[config.mk]
export PLATFORM = ihp-sg13g2
export DESIGN_NAME = mem_port_arbiter
export DESIGN_NICKNAME = d
export VERILOG_FILES = /design/src/rtl/mem_port_arbiter.sv
export SDC_FILE = /design/constraint.sdc
export NUM_CORES = 1
export LEC_CHECK = 0
export CAP_MARGIN = 20
export CORE_MARGIN = 20
export CORE_UTILIZATION = 64
export CTS_CLUSTER_DIAMETER = 80
export DETAILED_ROUTE_END_ITERATION = 10
export DONT_BUFFER_PORTS = 1
export GPL_TIMING_DRIVEN = 0
export PLACE_DENSITY_LB_ADDON = 0.3
export SLEW_MARGIN = 20
export SYNTH_ARGS = -nofsm -noshare
export SYNTH_HDL_FRONTEND = slang
export SYNTH_SLANG_ARGS = --single-unit
[constraint.sdc]
create_clock -name clk -period 1.7 [get_ports clk]
set_input_delay 0.34 -clock clk [delete_from_list [all_inputs] [get_ports clk]]
set_output_delay 0.34 -clock clk [all_outputs]
set_load 0.05 [all_outputs]
[src/rtl/mem_port_arbiter.sv]
// mem_port_arbiter
//   Shares one single-ported instruction/data memory between the fetch (IF)
//   and data (MEM) stages. One access is in flight at a time; a fixed memory
//   latency is tracked with a down-counter and each completion is signalled
//   by a one-cycle ready pulse together with registered read data.
//
// Ports
//   clk, rst_n              rising-edge clock, asynchronous active-low reset
//   if_req/if_addr          fetch request, held until if_ready
//   if_rdata/if_ready       fetched word and its one-cycle completion pulse
//   d_req/d_we/d_addr/d_wdata  data request (load/store), held until d_ready
//   d_rdata/d_ready         load data and its one-cycle completion pulse
//   mem_en/mem_we/mem_addr/mem_wdata  memory command, driven in the issue cycle
//   mem_rdata               memory read data, valid MEM_LAT cycles after mem_en
//   stall_if                freeze PC and IF/ID
//   stall_mem               freeze the whole pipeline
module mem_port_arbiter #(
    parameter int ADDR_W  = 32,
    parameter int DATA_W  = 32,
    parameter int MEM_LAT = 2
) (
    input  logic              clk,
    input  logic              rst_n,
    input  logic              if_req,
    input  logic [ADDR_W-1:0] if_addr,
    output logic [DATA_W-1:0] if_rdata,
    output logic              if_ready,
    input  logic              d_req,
    input  logic              d_we,
    input  logic [ADDR_W-1:0] d_addr,
    input  logic [DATA_W-1:0] d_wdata,
    output logic [DATA_W-1:0] d_rdata,
    output logic              d_ready,
    output logic              mem_en,
    output logic              mem_we,
    output logic [ADDR_W-1:0] mem_addr,
    output logic [DATA_W-1:0] mem_wdata,
    input  logic [DATA_W-1:0] mem_rdata,
    output logic              stall_if,
    output logic              stall_mem
);

    localparam logic [1:0] IDLE   = 2'd0;
    localparam logic [1:0] BUSY_I = 2'd1;
    localparam logic [1:0] BUSY_D = 2'd2;

    localparam logic [3:0] LAT_INIT = 4'(MEM_LAT);

    logic [1:0] state;
    logic [3:0] lat_cnt;
    logic       last_grant;   // 0 = fetch won last, 1 = data won last
    logic       busy_store;   // access in flight is a store: keep d_rdata

    logic i_elig;
    logic d_elig;
    logic issue;
    logic grant_d;

    // A port pulsing ready this cycle still shows its old request; masking it
    // prevents that completed request from being issued a second time.
    // The FSM returns to IDLE in the completion cycle, so issuing only from
    // IDLE lets a new access overlap the ready pulse.
    always_comb begin
        i_elig  = if_req & ~if_ready;
        d_elig  = d_req & ~d_ready;
        issue   = rst_n & (state == IDLE) & (i_elig | d_elig);
        grant_d = (i_elig & d_elig) ? ~last_grant : d_elig;

        mem_en    = issue;
        mem_we    = issue & grant_d & d_we;
        mem_addr  = '0;
        mem_wdata = '0;
        if (issue) begin
            mem_addr = grant_d ? d_addr : if_addr;
            if (grant_d) begin
                mem_wdata = d_wdata;
            end
        end

        stall_mem = d_req & ~d_ready;
        stall_if  = (if_req & ~if_ready) | stall_mem;
    end

    always_ff @(posedge clk or negedge rst_n) begin
        if (!rst_n) begin
            state      <= IDLE;
            lat_cnt    <= '0;
            last_grant <= 1'b1;
            busy_store <= 1'b0;
            if_ready   <= 1'b0;
            d_ready    <= 1'b0;
            if_rdata   <= '0;
            d_rdata    <= '0;
        end else begin
            if_ready <= 1'b0;
            d_ready  <= 1'b0;
            case (state)
                IDLE: begin
                    if (issue) begin
                        state      <= grant_d ? BUSY_D : BUSY_I;
                        lat_cnt    <= LAT_INIT;
                        last_grant <= grant_d;
                        busy_store <= grant_d & d_we;
                    end
                end
                BUSY_I, BUSY_D: begin
                    // lat_cnt==1 marks the cycle in which mem_rdata is valid.
                    if (lat_cnt == 4'd1) begin
                        state   <= IDLE;
                        lat_cnt <= '0;
                        if (state == BUSY_I) begin
                            if_rdata <= mem_rdata;
                            if_ready <= 1'b1;
                        end else begin
                            d_ready <= 1'b1;
                            if (!busy_store) begin
                                d_rdata <= mem_rdata;
                            end
                        end
                    end else begin
                        lat_cnt <= lat_cnt - 4'd1;
                    end
                end
                default: begin
                    state   <= IDLE;
                    lat_cnt <= '0;
                end
            endcase
        end
    end

endmodule

==> summary.txt, run 1 <==
Status: finished, violations left
Violated checks: fanout limit, setup timing
Sequential power share: 63.8%
Hold Vio Cnt, Final: 0
Yosys top cell by area: dfrbpq_1
Primary FF master, synth: dfrbpq_1
Worst VDD drop: 8.144 mV
Max_cap viols: 0
Most frequent cells in the layout: dfrbpq_1, nand2_1, mux2_1, a21oi_2, and2_2
Vias/cell: 6.954
Yosys warns: 1
Static Leak: 184.3 nW
# setup viols final: 66
Metal4 routed WL: 443 um
IO Pins: 267
Slew @ Worst Pin: 0.4021 ns
Die X: 140.7 um
Sequential fraction of the synthesis area: 55.90%
Num Clock Sinks: 74
Max-fanout violation count: 1
Worst Slack Setup Final: -0.2478 ns
Switching pwr: 3.013 mW
Crit Path Max Fanout: 8
DR pass1 iterations: 4
CTS max path bufs: 2
Die H: 140.7 um
Post-synthesis compound-gate area fraction: 6.379%
# nets final: 519
Highest clock rate: 0.5134 GHz
Commonest non-fill, non-tap cell in the layout: dfrbpq_1
Post-route ant nets: 0
Final Max Slew Viols: 0
Ant diodes: 0
Synth Area per Inst: 19.53 um^2
Post-Place Setup Slack: -0.4129 ns
Tot Pwr: 8.059 mW
Top cells by area, synth: dfrbpq_1, mux2_1, nand2_1
Synth Cell Area: 0.006485 mm^2
PwrDens: 1036 mW/mm^2
CTS tree: done
Core box area: 0.009480 mm^2
Clock Latency Late Sink: 0.33 ns
Syn nets: 465
Top Metal Used: Metal4
Number of global-route vias before repair: 2,789
Synth Instances: 332
Area share of the largest cell type after synthesis: 55.90%
Final WL: 18,050 um
Clk slew on worst S/H paths: 0.03 ns
CTS Buf Count: 17
Gr ovfl total: 0
DP HPWL: 14,000 um
Internal power: 5.045 mW
PortBufs: 0
Switching Share: 37.39%
Area growth, synth to finish: 19.95%
Die area: 0.01979 mm^2
GRT Overall Usage: 12.24%
Yosys reg bits: 74
Clock power share: 14.7%
Hold Slack: 0.1135 ns
Worst clock skew: 0.006397 ns
Placement Cell Area: 0.006771 mm^2
RSZ-0062 raised after global routing: yes
Tap Count: 0
Iter 0 DRT Violations: 189
Remaining DRCs: 0
Tmin final: 1.948 ns
Starting Density: 68.40%
Fin area: 0.007778 mm^2
CP Launch Type: flop
Share of layout cells above drive strength 1: 33.85%
WL Metal3: 7696 um
Combinational fraction of design power: 21.5%
Routed via count: 2,712
WP data arrival: 1.61 ns
First-pass GRT wire length: 25,040 um
Slew headroom: 83.96%
Critical path type: flop to output port
Multiplexer area fraction after synthesis: 17.91%
Critical Path Sink Type: output port
Fin crit share: 114.6%
Wire per inst: 46.28 um
Data required time at the worst endpoint: 1.36 ns
HP Class: primary input to asynchronous set/reset pin
Gpl congestion: 0.6965
Root Driver: buf_4
Num rows: 25
Simple-Gate Fraction of Synth Area: 15.39%
Wire length on Metal2: 9909 um
Largest net degree at the start of global routing: 77
Main combinational cell family by area after synthesis: multiplexers
Antenna violations before repair: 0
XOR/XNOR Fraction of Synth Area: 0.4477%
H-tree levels: 4
Distinct cell type count after synthesis: 23
==> path summary, 6_finish.rpt <==
path / from / to / slack (ns) / cells after the start
setup / recovery: d_ready / mem_addr[15] / -0.25 / 8
hold / removal: rst_n / state[1] / 0.11 / 0
setup reg to reg: lat_cnt[0] / d_rdata[15] / 0.12 / 6
hold reg to reg: state[0] / lat_cnt[1] / 0.32 / 1
max in group asynchronous: rst_n / if_rdata[17] / 1.53 / 0
min in group clk: mem_rdata[17] / d_rdata[17] / 0.13 / 1
==> per-stage QoR <==
step                      instances  TNS (ns)  utilization [%]
after detailed placement        349    -11.66            71.43
after floorplan                 332    -1.350                -
after global placement          332    -6.700            70.12
after global routing            390    -17.37            82.05
after CTS                       382    -14.29            80.82
final                           390    -12.26            82.05
==> power by group through the flow <==
stage | clock [mW] | combinational [mW] | sequential (mW)
finish | 1.19 | 1.73 | 5.14
global route | 1.25 | 1.83 | 5.21
CTS | 1.19 | 1.66 | 5.15
detailed placement | 0 | 1.42 | 5.17
global placement | 0 | 1.33 | 5.14
floorplan | 0 | 1.21 | 4.93
==> worst max-delay path: stages (launching register included) <==
cell      delay (ns)
dfrbpq_2        0.25
nand2b_2        0.16
inv_4           0.08
or2_2           0.20
nand2b_2        0.09
buf_8           0.11
buf_16          0.08
buf_16          0.08
a21oi_2         0.23
==> timing repair <==
item	in CTS	in global routing
resized for setup	87	12
pin swaps	48	7
endpoints found under the setup margin	67	66
hold buffers	0	0
setup buffers	13	6
cloned	0	0
==> cell families after synthesis <==
kind of cell | count (synthesis)
AND/OR/NAND/NOR | 122
AO/OA/AOI/OAI | 43
flip-flops | 74
XOR/XNOR | 2
buffers and inverters | 27
multiplexers | 64
==> cells in the mapped netlist, types with 3 or more instances <==
| library cell | number |
|---|---|
| and2_1 | 34 |
| mux2_1 | 64 |
| buf_1 | 14 |
| nand2b_1 | 8 |
| buf_4 | 3 |
| dfrbpq_1 | 74 |
| inv_1 | 6 |
| nor2_1 | 6 |
| a21oi_1 | 35 |
| a21o_1 | 5 |
| buf_8 | 3 |
| nand2_1 | 65 |
==> routing by layer <==
metal | global-route usage, % | vias up
Metal1 | - | 1284
Metal2 | 32.67 | 1349
Metal3 | 17.89 | 79
Metal4 | 0.3577 | 0
Metal5 | 0 | -
==> state kept, by name (all words and copies together) (netlist names) <==
register / count
d_ready: 1
if_ready: 1
d_rdata: 32
busy_store: 1
last_grant: 1
state: 2
lat_cnt: 4
if_rdata: 32
==> final cells by class <==
cell class / instances / area [um^2]
Clock inverter: 6 / 32.66
Fill cell: 297 / 1702
Clock buffer: 17 / 391.9
Multi-Input combinational cell: 231 / 2865
Buffer: 19 / 323.0
Inverter: 6 / 50.80
Sequential cell: 74 / 3629
Timing Repair Buffer: 37 / 486.3
No activity file was read; power rests on OpenSTA's default activity.
==> run 2: changes to the inputs <==
--- a/constraint.sdc
+++ b/constraint.sdc
@@ -3,2 +3,2 @@
 set_output_delay 0.34 -clock clk [all_outputs]
-set_load 0.05 [all_outputs]
+set_load 0.1 [all_outputs]
==> summary.txt, run 2 (synthesis gave the netlist of run 1 again) <==
CP Launch Type: flop
Largest net degree at the start of global routing: 77 (unchanged)
CTS max path bufs: 2 (unchanged)
Clk slew on worst S/H paths: 0.04 ns (about the same)
Largest registers: d_rdata x32, if_rdata x32, lat_cnt x4
IO Pins: 267 (unchanged)
CTS hold repair buffers: 0 (unchanged)
Hold Slack: 0.1092 ns (-0.004326 ns)
Gr ovfl total: 0 (unchanged)
Slew headroom: 71.54% (-12 points)
Num rows: 25 (unchanged)
WP data arrival: 2.01 ns (+0.40 ns)
Top Metal Used: Metal4
Sequential power share: 66.3% (+2.5 points)
Combinational fraction of design power: 20.7% (-0.8 points)
DR pass1 iterations: 4 (unchanged)
Final WL: 17,370 um (-3.8%)
Wire length on Metal2: 8996 um (-9.2%)
CTS tree: done
Slew @ Worst Pin: 0.7137 ns (+0.3116 ns)
Data required time at the worst endpoint: 1.36 ns (about the same)
Starting Density: 68.40% (unchanged)
Crit Path Max Fanout: 8 (unchanged)
Fin util: 81.07% (-0.98 points)
Ant diodes: 0 (unchanged)
WL Metal3: 7825 um (+1.7%)
Status: finished, violations left
Reg2reg path depth: 6 (unchanged)
Remaining DRCs: 0 (unchanged)
Violated checks: fanout limit, setup timing
CTS Buf Count: 17 (unchanged)
Critical Path Sink Type: output port
Tmin final: 2.349 ns (+0.4010 ns)
First-pass GRT wire length: 23,770 um (-5.1%)
Number of global-route vias before repair: 2,729 (-2.2%)
Antenna violations before repair: 0 (unchanged)
Most frequent cells in the layout: dfrbpq_1, nand2_1, mux2_1, a21oi_2, and2_2
Num Clock Sinks: 74 (unchanged)
Share of layout cells above drive strength 1: 30.83% (-3.0 points)
Iter 0 DRT Violations: 153 (-19%)
Die X: 140.7 um (unchanged)
Switching pwr: 4.672 mW (+55%)
Clock power share: 13.0% (-1.7 points)
Internal power: 5.050 mW (about the same)
HP Class: primary input to asynchronous set/reset pin
Area growth, synth to finish: 18.52%
RSZ-0062 raised after global routing: yes
# setup viols final: 67 (+1.5%)
Final Max Slew Viols: 0 (unchanged)
DP HPWL: 13,370 um (-4.5%)
Tap Count: 0 (unchanged)
Metal4 routed WL: 547 um (+23%)
Highest clock rate: 0.4257 GHz (-17%)
Commonest non-fill, non-tap cell in the layout: dfrbpq_1
Die H: 140.7 um (unchanged)
Core box area: 0.009480 mm^2 (unchanged)
Vias/cell: 6.850 (-1.5%)
Hold Vio Cnt, Final: 0 (unchanged)
Wire per inst: 45.00 um (-2.8%)
Routed via count: 2,644 (-2.5%)
PwrDens: 1265 mW/mm^2 (+22%)
Reg2Reg Capture Point: busy_store
Critical path type: flop to output port
Reg2reg start: d_ready
Static Leak: 185.5 nW (+0.67%)
PortBufs: 0 (unchanged)
Clock Latency Late Sink: 0.33 ns (about the same)
Gpl congestion: 0.6980 (+0.22%)
Max-fanout violation count: 1 (unchanged)
Tot Pwr: 9.722 mW (+21%)
GRT Overall Usage: 11.59% (-0.66 points)
Max_cap viols: 0 (unchanged)
# nets final: 507 (-2.3%)
Worst clock skew: 0.007214 ns (+0.0008167 ns)
Worst reg2reg setup slack: -0.06 ns (-0.18 ns)
Root Driver: buf_4
H-tree levels: 4 (unchanged)
Worst VDD drop: 12.34 mV (+52%)
Worst Slack Setup Final: -0.6488 ns (-0.4010 ns)
Fin crit share: 138.2% (+24 points)
Post-route ant nets: 0 (unchanged)
Switching Share: 48.06% (+11 points)
Die area: 0.01979 mm^2 (unchanged)
==> run 2: metrics by stage <==
step	area (um^2)	cells	TNS [ns]	worst slack [ns]
finish	7686	386	-31.45	-0.6488
global route	7686	386	-35.54	-0.6981
CTS	7624	384	-29.71	-0.6969
detailed placement	6820	349	-23.20	-0.6650
global placement	6697	332	-13.51	-0.3962
floorplan	6697	332	-7.550	-0.2945
==> run 2: area by class of cell <==
cell class	instances	area, um^2
clock inverter	6	32.66
clock buffer	25	450.0
multi-input combinational	231	2859
inverter	6	50.80
fill	306	1794
buffer	20	313.9
timing repair buffer	24	350.2
sequential	74	3629
==> run 2: what timing repair did <==
item,in CTS,in global routing
setup buffers,5,0
gates cloned,0,0
setup endpoints to repair,66,69
pin swaps,34,7
resized for setup,63,9
==> run 2: worst max-delay path, cell delays in order (launching register included) <==
cell and delay [ns]:
dfrbpq_2 0.31, nand2b_2 0.21, inv_8 0.08, or2_2 0.26
nand2b_1 0.11, buf_4 0.10, buf_16 0.08, buf_4 0.09
buf_16 0.08, a21oi_2 0.36
==> run 2: worst max path at each step <==
stage | start | end | slack (ns) | cells after the start
after global routing | d_ready | mem_addr[9] | -0.70 | 9
after floorplan | d_ready | mem_addr[10] | -0.29 | 7
after detailed placement | d_ready | mem_addr[6] | -0.67 | 9
after global placement | d_ready | mem_addr[10] | -0.40 | 7
final | d_ready | mem_addr[23] | -0.65 | 9
after CTS | d_ready | mem_addr[6] | -0.70 | 9
==> run 2: power by group through the flow <==
| stage | Combinational [mW] | Sequential [mW] | Clock (mW) |
|---|---|---|---|
| floorplan | 1.60 | 6.24 | 0 |
| global placement | 1.72 | 6.46 | 0 |
| detailed placement | 1.79 | 6.47 | 0 |
| CTS | 1.98 | 6.47 | 1.27 |
| global route | 2.12 | 6.52 | 1.34 |
| finish | 2.01 | 6.44 | 1.27 |
==> run 2: metal layers <==
metal	up-vias	global-route usage, %
Metal5	-	0
Metal2	1287	29.18
Metal4	0	0.1907
Metal3	91	18.34
Metal1	1266	-
==> run 3: changes to the inputs <==
Settings changed: REMOVE_ABC_BUFFERS set to 1.
==> summary.txt, run 3 (synthesis gave the netlist of run 1 again) <==
Post-route ant nets: 0 (unchanged)
Fin crit share: 140.5% (+2.4 points)
Sequential power share: 66.4% (about the same)
Clock Latency Late Sink: 0.33 ns (about the same)
Max-fanout violation count: 1 (unchanged)
Clock power share: 12.0% (-1.0 points)
Status: finished, violations left
Worst VDD drop: 13.11 mV (+6.2%)
Max_cap viols: 0 (unchanged)
Share of layout cells above drive strength 1: 32.03% (+1.2 points)
CP startpoint: d_ready
Ant diodes: 0 (unchanged)
Final Max Slew Viols: 0 (unchanged)
Register Area: 0.003629 mm^2 (unchanged)
Largest registers: d_rdata x32, if_rdata x32, lat_cnt x4
Most frequent cells in the layout: dfrbpq_1, nand2_1, mux2_1, a21oi_2, and2_2
Antenna violations before repair: 0 (unchanged)
CTS hold repair buffers: 0 (unchanged)
# nets final: 513 (+1.2%)
Wire length on Metal2: 8731 um (-2.9%)
Slew headroom: 72.34% (+0.81 points)
Switching pwr: 4.634 mW (-0.82%)
Die X: 140.7 um (unchanged)
H-tree levels: 4 (unchanged)
Fin util: 81.38% (+0.31 points)
Critical-path top delay cell: a21oi_2
Multi-input logic area: 0.002850 mm^2 (-0.32%)
Highest clock rate: 0.4186 GHz (-1.7%)
Gr ovfl total: 0 (unchanged)
Iter 0 DRT Violations: 208 (+36%)
RSZ-0062 raised after global routing: yes
Hold Vio Cnt, Final: 0 (unchanged)
Gpl congestion: 0.7395 (+5.9%)
Fillers: 301 (-1.6%)
Die area: 0.01979 mm^2 (unchanged)
Switching Share: 47.89% (-0.17 points)
Worst Slack Setup Final: -0.6892 ns (-0.04035 ns)
Final WL: 17,860 um (+2.8%)
GRT Overall Usage: 11.97% (+0.39 points)
Tap Count: 0 (unchanged)
Core box area: 0.009480 mm^2 (unchanged)
Wire per inst: 46.50 um (+3.3%)
# setup viols final: 67 (unchanged)
DR pass1 iterations: 4 (unchanged)
Critical Path Sink Type: output port
Crit Path Max Fanout: 8 (unchanged)
Clk slew on worst S/H paths: 0.03 ns (about the same)
Starting Density: 68.40% (unchanged)
Vias/cell: 7.099 (+3.6%)
Metal4 routed WL: 1035 um (+89%)
Worst clock skew: 0.005155 ns (-0.002058 ns)
HP Class: primary input to asynchronous set/reset pin
Slew @ Worst Pin: 0.6935 ns (-0.02020 ns)
CTS Buf Count: 17 (unchanged)
Critical path type: flop to output port
Tmin final: 2.389 ns (+0.04035 ns)
Violated checks: fanout limit, setup timing
Static Leak: 186.4 nW (+0.48%)
Routed via count: 2,726 (+3.1%)
Combinational fraction of design power: 21.5% (+0.8 points)
Root Driver: buf_4
Reg2reg start: d_ready
Ordered list of cells on the worst path: nand2b_2, buf_8, inv_16, or2_2, nand2b_1, buf_8, buf_16, buf_16, buf_2, a21oi_2
Remaining DRCs: 0 (unchanged)
Num Clock Sinks: 74 (unchanged)
Die H: 140.7 um (unchanged)
CP Launch Type: flop
First-pass GRT wire length: 24,660 um (+3.7%)
Internal power: 5.042 mW (-0.15%)
PortBufs: 0 (unchanged)
Commonest non-fill, non-tap cell in the layout: dfrbpq_1
Num rows: 25 (unchanged)
CTS max path bufs: 2 (unchanged)
PwrDens: 1254 mW/mm^2 (-0.84%)
Area growth, synth to finish: 18.97%
Number of global-route vias before repair: 2,814 (+3.1%)
Crit path largest cell delay: 0.36 ns (about the same)
IO Pins: 267 (unchanged)
Sum Neg Setup Slack: -32.59 ns (-1.138 ns)
CTS tree: done
Largest net degree at the start of global routing: 77 (unchanged)
DP HPWL: 13,380 um (about the same)
WL Metal3: 8088 um (+3.4%)
WP data arrival: 2.05 ns (+0.04 ns)
Data required time at the worst endpoint: 1.36 ns (about the same)
[run 3: cell count changes in the layout (fill, tap and decap cells not counted), sizes merged]
cell  before  now
buf       69   67
[run 3: final timing paths]
path / to / slack [ns] / cells after the start
worst max-delay path: mem_addr[25] / -0.69 / 10
max in group asynchronous: d_ready / 1.54 / 0
worst max register to register: busy_store / -0.04 / 7
min in group clk: if_rdata[28] / 0.14 / 1
worst min-delay path: if_rdata[8] / 0.12 / 0
worst min register to register: lat_cnt[1] / 0.32 / 1
[run 3: through the flow]
stage               power, mW  hold slack (ns)  setup WS, ns  cell area, um^2  cells
global placement        8.077           0.2973        -1.860             6260    311
detailed placement      8.172           0.3063        -1.433             6506    345
finish                  9.677           0.1156       -0.6892             7715    384
CTS                     9.633           0.1272       -0.6812             7557    376
global route            9.944           0.1046       -0.7634             7715    384
floorplan               7.748           0.2864        -1.512             6260    311
[run 3: final cells by class]
class	count	share of cell area (%)
sequential	74	47.04
multi-input combinational	231	36.95
timing repair buffer	50	9.548
clock buffer	17	5.080
inverter	6	0.9643
clock inverter	6	0.4233
[run 3: critical path, delay by kind of cell (launching register included)]
family,cells,cell delay (ns)
buffers and inverters,6,0.48
DFF,1,0.31
AOI/OAI and AO/OA,1,0.36
and+or+nand+nor,3,0.56
[run 3: what timing repair did]
item / 4_1_cts / 5_1_grt
pin swaps: 36 / 12
setup buffers: 13 / 11
endpoints found under the setup margin: 70 / 75
gates resized for setup: 119 / 15
[run 3: metal layers]
layer	part of all wire [%]	vias up	global-route usage (%)
Metal1	-	1275	-
Metal3	45	118	18.57
Metal2	49	1331	29.80
Metal5	0	-	0
Metal4	5.8	2	1.049
[run 3: power by group through the flow]
stage               sequential, mW  clock [mW]  combinational (mW)
CTS                           6.46        1.18                2.00
global route                  6.51        1.25                2.19
floorplan                     6.24           0                1.50
detailed placement            6.47           0                1.70
finish                        6.43        1.16                2.08
global placement              6.45           0                1.63
